--- config.mk ---
export PLATFORM = ihp-sg13g2
export DESIGN_NAME = csr_rmw_unit
export DESIGN_NICKNAME = d
export VERILOG_FILES = /design/src/rtl/csr_rmw_unit_pkg.sv /design/src/rtl/csr_rmw_unit_alu.sv /design/src/rtl/csr_rmw_unit.sv
export SDC_FILE = /design/constraint.sdc
export NUM_CORES = 1
export LEC_CHECK = 0
export ABC_AREA = 1
export BUFFER_PORTS_ARGS = -buffer_cell sg13g2_buf_2
export CELL_PAD_IN_SITES_DETAIL_PLACEMENT = 2
export CELL_PAD_IN_SITES_GLOBAL_PLACEMENT = 2
export CORE_ASPECT_RATIO = 2
export CORE_MARGIN = 25
export CORE_UTILIZATION = 33
export CTS_CLUSTER_SIZE = 5
export DETAILED_ROUTE_END_ITERATION = 10
export GPL_ROUTABILITY_DRIVEN = 1
export GPL_TIMING_DRIVEN = 0
export HOLD_SLACK_MARGIN = 0.08
export PLACE_DENSITY_LB_ADDON = 0.3
export RECOVER_POWER = 50
export SYNTH_ARGS = -nofsm -noshare
export SYNTH_HDL_FRONTEND = slang
export SYNTH_HIERARCHICAL = 1
export SYNTH_SLANG_ARGS = --single-unit
--- constraint.sdc ---
create_clock -name clk -period 2.35 [get_ports clk]
set_input_delay 0.47 -clock clk [delete_from_list [all_inputs] [get_ports clk]]
set_output_delay 0.47 -clock clk [all_outputs]
set_load 0.03 [all_outputs]
--- src/rtl/csr_rmw_unit_pkg.sv ---
// Shared CSR read-modify-write definitions: Zicsr funct3 encodings, FSM state
// encodings, the read-only address prefix and default widths.
package csr_rmw_unit_pkg;

  localparam int XLEN_DEF   = 32;
  localparam int ADDR_W_DEF = 12;

  // Zicsr funct3; bit 2 selects the immediate (zimm) operand form
  localparam logic [2:0] F3_CSRRW  = 3'b001;
  localparam logic [2:0] F3_CSRRS  = 3'b010;
  localparam logic [2:0] F3_CSRRC  = 3'b011;
  localparam logic [2:0] F3_CSRRWI = 3'b101;
  localparam logic [2:0] F3_CSRRSI = 3'b110;
  localparam logic [2:0] F3_CSRRCI = 3'b111;

  // Sequencer states
  localparam logic [1:0] ST_IDLE    = 2'd0;
  localparam logic [1:0] ST_RD_WAIT = 2'd1;
  localparam logic [1:0] ST_MODIFY  = 2'd2;
  localparam logic [1:0] ST_RESP    = 2'd3;

  // Top two address bits of a read-only CSR
  localparam logic [1:0] RO_PREFIX = 2'b11;

endpackage

--- src/rtl/csr_rmw_unit_alu.sv ---
// Combinational modify stage for the CSR read-modify-write sequencer.
// Computes the new CSR value, whether a write should issue, and whether the
// access is illegal. Read-only trapping is built only when
// CSR_RMW_UNIT_RO_TRAP_EN is defined.
module csr_rmw_alu
  import csr_rmw_unit_pkg::*;
#(
  parameter int XLEN   = XLEN_DEF,
  parameter int ADDR_W = ADDR_W_DEF
) (
  input  logic [2:0]        funct3,
  input  logic [ADDR_W-1:0] addr,
  input  logic [XLEN-1:0]   oldVal,
  input  logic [XLEN-1:0]   rs1Val,
  input  logic [4:0]        src,
  output logic [XLEN-1:0]   newVal,
  output logic              wrEn,
  output logic              illegal
);

  logic [XLEN-1:0] operand;
  logic            wantWrite;
  logic            srcNz;

  assign srcNz = |src;

  // Operand select and modify function; S/C with a zero source is a pure read
  always_comb begin
    operand   = funct3[2] ? {{(XLEN-5){1'b0}}, src} : rs1Val;
    newVal    = oldVal;
    wantWrite = 1'b0;
    case (funct3[1:0])
      2'b01: begin
        newVal    = operand;
        wantWrite = 1'b1;
      end
      2'b10: begin
        newVal    = oldVal | operand;
        wantWrite = srcNz;
      end
      2'b11: begin
        newVal    = oldVal & ~operand;
        wantWrite = srcNz;
      end
      default: begin
        newVal    = oldVal;
        wantWrite = 1'b0;
      end
    endcase
  end

`ifdef CSR_RMW_UNIT_RO_TRAP_EN
  logic roAddr;
  assign roAddr = (addr[ADDR_W-1:ADDR_W-2] == RO_PREFIX);

  // Illegal: an actual write to a read-only CSR, or a non-Zicsr funct3
  always_comb begin
    illegal = (roAddr & wantWrite) | (funct3[1:0] == 2'b00);
    wrEn    = wantWrite & ~illegal;
  end
`else
  logic unusedAddr;
  assign unusedAddr = ^addr;

  // No trapping: every requested write goes through
  always_comb begin
    illegal = 1'b0;
    wrEn    = wantWrite;
  end
`endif

endmodule

--- src/rtl/csr_rmw_unit.sv ---
// Zicsr read-modify-write sequencer in front of a registered-read CSR file.
// IDLE -> RD_WAIT (CSR file samples address) -> MODIFY (write issues) ->
// RESP (one-cycle response pulse) -> IDLE. Optional read-only trapping via
// CSR_RMW_UNIT_RO_TRAP_EN.
module csr_rmw_unit
  import csr_rmw_unit_pkg::*;
#(
  parameter int XLEN   = XLEN_DEF,
  parameter int ADDR_W = ADDR_W_DEF
) (
  input  logic              clk,
  input  logic              reset,
  input  logic              req_valid,
  output logic              req_ready,
  input  logic [2:0]        req_funct3,
  input  logic [ADDR_W-1:0] req_addr,
  input  logic [4:0]        req_src,
  input  logic [XLEN-1:0]   req_rs1val,
  output logic              resp_valid,
  output logic [XLEN-1:0]   resp_rdval,
  output logic              resp_illegal,
  output logic [ADDR_W-1:0] csr_rdAddr,
  input  logic [XLEN-1:0]   csr_rdVal,
  output logic              csr_write,
  output logic [ADDR_W-1:0] csr_wrAddr,
  output logic [XLEN-1:0]   csr_wrVal
);

  logic [1:0]        state;
  logic [2:0]        funct3Q;
  logic [ADDR_W-1:0] addrQ;
  logic [4:0]        srcQ;
  logic [XLEN-1:0]   rs1Q;

  logic [XLEN-1:0]   aluNew;
  logic              aluWrEn;
  logic              aluIllegal;
  logic              inModify;

  csr_rmw_alu #(.XLEN(XLEN), .ADDR_W(ADDR_W)) uAlu (
    .funct3 (funct3Q),
    .addr   (addrQ),
    .oldVal (csr_rdVal),
    .rs1Val (rs1Q),
    .src    (srcQ),
    .newVal (aluNew),
    .wrEn   (aluWrEn),
    .illegal(aluIllegal)
  );

  assign inModify = (state == ST_MODIFY);

  // CSR file interface; write strobe exists only in MODIFY so an async reset
  // kills an in-flight write immediately
  always_comb begin
    req_ready  = (state == ST_IDLE);
    csr_rdAddr = addrQ;
    csr_wrAddr = addrQ;
    csr_write  = inModify & aluWrEn;
    csr_wrVal  = inModify ? aluNew : '0;
  end

  // Sequencer, request latch and response registers
  always_ff @(posedge clk or posedge reset) begin
    if (reset) begin
      state        <= ST_IDLE;
      funct3Q      <= '0;
      addrQ        <= '0;
      srcQ         <= '0;
      rs1Q         <= '0;
      resp_valid   <= 1'b0;
      resp_rdval   <= '0;
      resp_illegal <= 1'b0;
    end else begin
      resp_valid <= 1'b0;
      case (state)
        ST_IDLE: begin
          if (req_valid) begin
            funct3Q <= req_funct3;
            addrQ   <= req_addr;
            srcQ    <= req_src;
            rs1Q    <= req_rs1val;
            state   <= ST_RD_WAIT;
          end
        end
        ST_RD_WAIT: state <= ST_MODIFY;
        ST_MODIFY: begin
          resp_valid   <= 1'b1;
          resp_rdval   <= csr_rdVal;
          resp_illegal <= aluIllegal;
          state        <= ST_RESP;
        end
        ST_RESP: state <= ST_IDLE;
        default: state <= ST_IDLE;
      endcase
    end
  end

endmodule
==> results.cfg, run 1 <==
[global_routing]
grt_pass1_vias = 5442
grt_pass1_wl_um = 44200
track_usage_pct = 8.40
gr-total-overflow = 0
grt_max_degree = 17
antenna_found_initial = 0

[setup_path]
end_kind = output pin
endpoint = csr_wrVal[23]
path_class = register to output pin
r2r_start = state[0]
slowest_delay_ps = 200
critical_path.reg2reg.endpoint = rs1Q[15]
arrival_ps = 1720
crit_slowest_cell = dfrbpq_1
crit_chain = buf_8 -> buf_2 -> nor2b_2 -> inv_2 -> buf_4 -> buf_2 -> buf_4 -> nand3_1 -> nand2_2 -> nor2b_1 -> buf_2
worst_r2r_path_depth = 9
critPathLaunchType = register
r2r_slack_ps = 430
worstPathRequired_ps = 1880
crit_top_cell = buf_2
cp-startpoint = funct3Q[0]
crit_path_max_fanout = 8

[route]
wl_metal4_um = 184
vias = 4887
drc = 0
viasPerCell = 5.48
wl_per_cell_um = 34.3
wl_um = 30600
drt_iter0_markers = 198
dr.pass1.iters = 4
ant_nets = 0
wl_metal3_um = 13100
drt-metal2-wl_um = 17300

[sta]
tightest_slew_ps = 303
fin_crit_ps = 2190
rsz0062_at_grt = no
slew_headroom_pct = 87.9
period_share_pct = 93.2
hold_viol = 0
setup_violations = 0
skew_ps = 6.57
fmax_mhz = 457
finalSetupTns_ps = 0
drv_fanout = 1
final_max_slew_viol_count = 0

[outcome]
violations = fanout limit
status = complete, but fails checks

[placement]
place.detailed.hpwl_um = 25600
placed_cell_area_sq_mm = 0.0115
numPortBuffers = 177
gp_congestion = 0.577

[layout]
final_common_cell = nand2_2
final_cell_area_sq_mm = 0.0122
final_util_pct = 42.7
synthToLayoutAreaGrowth_pct = 28.0
diodes = 0
fin_nets = 973
final_cell_mix = nand2_2, buf_2, buf_1, nand3_1, dfrbpq_1
drive_above_1_share_pct = 38.1

[floorplan]
top_level_ports = 179
start_util_pct = 33.4
fp.dieW_um = 170
nWellTaps = 0
design.core.area_sq_mm = 0.0285
die_h_um = 290
die_area_sq_mm = 0.0493
num_rows = 63

[clock_tree]
cts_root_buffer = buf_8
cts_tree = built
clock_path_buffers = 2
clock-sinks = 88
cts_max_level = 4
cts_hold_buf = 0
cts_buffers = 17
clk_pin_slew_ps = 30
clock_latency_ps = 300

[power_and_ir_drop]
p_per_area_mw_per_mm2 = 727
irDropWorstVdd_uv = 21500
leakage_uw = 1.06

[yosys]
ys_types = 20
synth_nets = 714
yosysWarningCount = 4
netlist_instances = 627
synth.avg_cell_area_sq_um = 15.2
synth_area_sq_mm = 0.00951
ys_ff_latch = 88
seq_area_frac_synth_pct = 45.3

[hold_path]
hold_class = register to register

[run]
cap_violations = 0
kinds of logic after synthesis:
logic type	count (synthesis)	share of synthesized area (%)
AND/OR/NAND/NOR	406	40.5
buffers and inverters	96	10.5
flip-flops	88	45.3
AO/OA/AOI/OAI	34	3.24
XOR/XNOR	2	0.305
other	1	0.0763
Yosys cell counts:
cell | instances | share of area, %
nand2_2 | 161 | 18
nand3_1 | 106 | 10
dfrbpq_1 | 88 | 45
nand2_1 | 70 | 5.3
nor2b_1 | 65 | 6.2
inv_1 | 37 | 2.1
o21ai_1 | 33 | 3.1
buf_1 | 23 | 1.8
buf_2 | 21 | 2.0
buf_16 | 6 | 2.9
buf_8 | 6 | 1.5
inv_2 | 2 | 0.15
xor2_1 | 2 | 0.31
a21oi_1 | 1 | 0.095
buf_4 | 1 | 0.15
nor2_1 | 1 | 0.076
nor2_2 | 1 | 0.11
nor2b_2 | 1 | 0.13
nor3_1 | 1 | 0.095
tielo | 1 | 0.076
what timing repair did:
| action | CTS | global route |
|---|---|---|
| pin swaps | 1 | 1 |
| setup buffers | 4 | 0 |
| cloned | 0 | 0 |
| gates resized for setup | 5 | 9 |
| setup endpoints to repair | 29 | 24 |
metal layers:
metal	vias to the layer above	global-route usage (%)	share of wire, %
Metal1	2555	-	-
Metal3	36	12.7	43
Metal2	2296	21.8	57
Metal5	-	0	0
Metal4	0	0	0.60
metrics by stage:
step	std cells	hold WS (ps)	power (uW)	worst slack [ps]
after floorplan	627	268	5980	151
after global placement	804	277	7130	-631
after detailed placement	863	281	7480	-15.1
after CTS	892	290	9090	35.4
after global routing	892	297	9360	18.3
final	892	285	8840	161
worst min-delay path by stage:
stage / start / end / slack (ps) / depth (start not counted)
final: resp_rdval[18] / resp_rdval[18] / 280 / 2
after global routing: resp_rdval[18] / resp_rdval[18] / 300 / 2
after CTS: resp_rdval[15] / resp_rdval[15] / 290 / 2
after detailed placement: resp_rdval[15] / resp_rdval[15] / 280 / 2
after global placement: resp_rdval[17] / resp_rdval[17] / 280 / 2
after floorplan: state[1] / state[1] / 270 / 1
worst max-delay path, delay by kind of cell, from the launching register on:
kind | cells | cell delay [ps]
AND/OR/NAND/NOR | 4 | 390
buffers and inverters | 7 | 820
flip-flops | 1 | 200
power by group:
| group | total, uW | switching (uW) | internal (uW) |
|---|---|---|---|
| sequential | 3340 | 325 | 3020 |
| combinational | 3960 | 2460 | 1500 |
| clock | 1540 | 509 | 1030 |
state kept, by name, summed over array words and instances, names as in the netlist:
register and cells:
resp_rdval 32, resp_illegal 1, resp_valid 1, state 2, srcQ 5, funct3Q 3, rs1Q 32, csr_rdAddr 12
area by class of cell:
cell class,instances,area (sq um)
Clock inverter,8,43.5
Multi-Input combinational cell,442,4180
Tie cell,1,7.26
Timing Repair Buffer,240,2000
Buffer,57,655
Inverter,39,216
Clock buffer,17,749
Fill cell,2041,16300
Sequential cell,88,4310
Note: power is estimated with default switching activity, not from simulation.
==> run 2: changes to the inputs <==
- PLACE_DENSITY_LB_ADDON: 0.3 -> 0.08
==> run 2 against run 1 <==
Net effect: the flow still finishes with violations (fanout limit); clock skew rose by 4.1 ps; first-iteration DRC count fell by 5.6%; cell count did not move; worst hold slack improved by 1.7 ps; register-to-register slack improved by 280 ps; worst setup slack got worse by 25 ps; power fell by 0.14%; maximum frequency fell by 1.1%; global-route usage fell by 0.16 points; critical path depth fell by 1; largest cell class unchanged.
==> results.cfg, run 2 (synthesized netlist as in run 1, its figures left out) <==
[floorplan]
die_h_um = 290
top_level_ports = 179
num_rows = 63
design.core.area_sq_mm = 0.0285
fp.dieW_um = 170
die_area_sq_mm = 0.0493
nWellTaps = 0
start_util_pct = 33.4

[clock_tree]
cts_hold_buf = 0
clock-sinks = 88
cts_buffers = 17
clock_path_buffers = 2
clock_latency_ps = 300
clk_pin_slew_ps = 30
cts_max_level = 4
cts_root_buffer = buf_8
cts_tree = built

[layout]
nFillCells = 2008
diodes = 0
drive_above_1_share_pct = 38.7
fin_nets = 973
seq_area_sq_mm = 0.00431
final_common_cell = nand2_2
synthToLayoutAreaGrowth_pct = 27.9
final_cell_mix = nand2_2, buf_2, buf_1, nand3_1, dfrbpq_1
multi_input_area_sq_mm = 0.00417
layout.cells.non_filler = 892

[placement]
gp_congestion = 0.569
place.detailed.hpwl_um = 25300
numPortBuffers = 177
place_inst = 863

[outcome]
violations = fanout limit
status = complete, but fails checks

[power_and_ir_drop]
leakage_uw = 1.07
irDropWorstVdd_uv = 7760
p_per_area_mw_per_mm2 = 726
power_uw = 8830

[sta]
final_max_slew_viol_count = 0
hold_viol = 0
period_share_pct = 94.2
whs_ps = 287
fmax_mhz = 452
slew_headroom_pct = 87.3
fin_crit_ps = 2210
drv_fanout = 1
rsz0062_at_grt = no
skew_ps = 10.6
tightest_slew_ps = 319
setup_violations = 0

[route]
ant_nets = 0
viasPerCell = 5.35
dr.pass1.iters = 4
wl_um = 30100
vias = 4771
drt_iter0_markers = 187
drc = 0
wl_per_cell_um = 33.7

[global_routing]
gr-total-overflow = 0
grt_pass1_wl_um = 43700
grt_max_degree = 17
grt_pass1_vias = 5425
track_usage_pct = 8.24
antenna_found_initial = 0

[setup_path]
critPathLaunchType = register
path_class = register to output pin
crit_path_max_fanout = 8
worstPathRequired_ps = 1880
arrival_ps = 1740
end_kind = output pin

[run]
cap_violations = 0

[hold_path]
hold_class = register to register
[run 2: cell count changes in the layout (fill, tap and decap cells not counted)]
cell,previous run,this run
buf_1,136,130
buf_2,148,156
buf_4,4,3
dlygate4sd3_1,1,0
nand2_1,71,73
nand2_2,160,158
[run 2: path summary, 6_finish.rpt]
check / startpoint / to / slack [ps] / depth (start not counted)
hold / removal: resp_rdval[14] / resp_rdval[14] / 290 / 2
setup reg to reg: state[0] / rs1Q[12] / 710 / 9
hold reg to reg: resp_rdval[14] / resp_rdval[14] / 290 / 2
setup / recovery: funct3Q[2] / csr_wrVal[23] / 140 / 10
max in group asynchronous: reset / resp_rdval[31] / 1120 / 5
min in group asynchronous: reset / rs1Q[1] / 720 / 3
[run 2: final cells by class]
class / count / area share, %
Clock inverter: 8 / 0.358
Multi-Input combinational cell: 442 / 34.3
Buffer: 57 / 5.31
Inverter: 39 / 1.78
Timing Repair Buffer: 240 / 16.5
Tie cell: 1 / 0.0597
Sequential cell: 88 / 35.5
Clock buffer: 17 / 6.16
[run 2: what timing repair did]
item                       CTS  global route
pin swaps                    1             0
setup buffers                4             0
setup endpoints to repair   25            25
gates resized for setup      4             8
[run 2: per-layer routing]
metal	wire length [um]	part of all wire (%)	track usage, %	up-vias
Metal1	-	-	-	2557
Metal2	16900	56	21.2	2179
Metal3	13100	43	12.6	33
Metal4	168	0.56	0	2
Metal5	3	0.010	0	-
[run 2: power by group]
group | total [uW] | switching (uW) | internal [uW]
registers | 3340 | 319 | 3020
logic | 3930 | 2430 | 1500
clock network | 1560 | 530 | 1030
total | 8830 | 3280 | 5550
[run 2: metrics by stage]
step / utilization [%] / setup slack [ps] / TNS [ps] / instance area, sq um
floorplan: - / 151 / 0 / 9510
global placement: 39.1 / -648 / -53120 / 11100
detailed placement: 40.6 / 15.7 / 0 / 11500
CTS: 43.5 / 34.4 / 0 / 12400
global route: 42.7 / 13.5 / 0 / 12200
finish: 42.7 / 136 / 0 / 12200
[run 2: worst max-delay path: stages, from the launching register on]
cell and delay, ps:
dfrbpq_1 250, inv_2 80, buf_2 110, buf_1 180
buf_1 170, buf_2 160, nand3_1 60, nand3_1 90
nand2_2 40, nor2b_1 150, buf_2 150
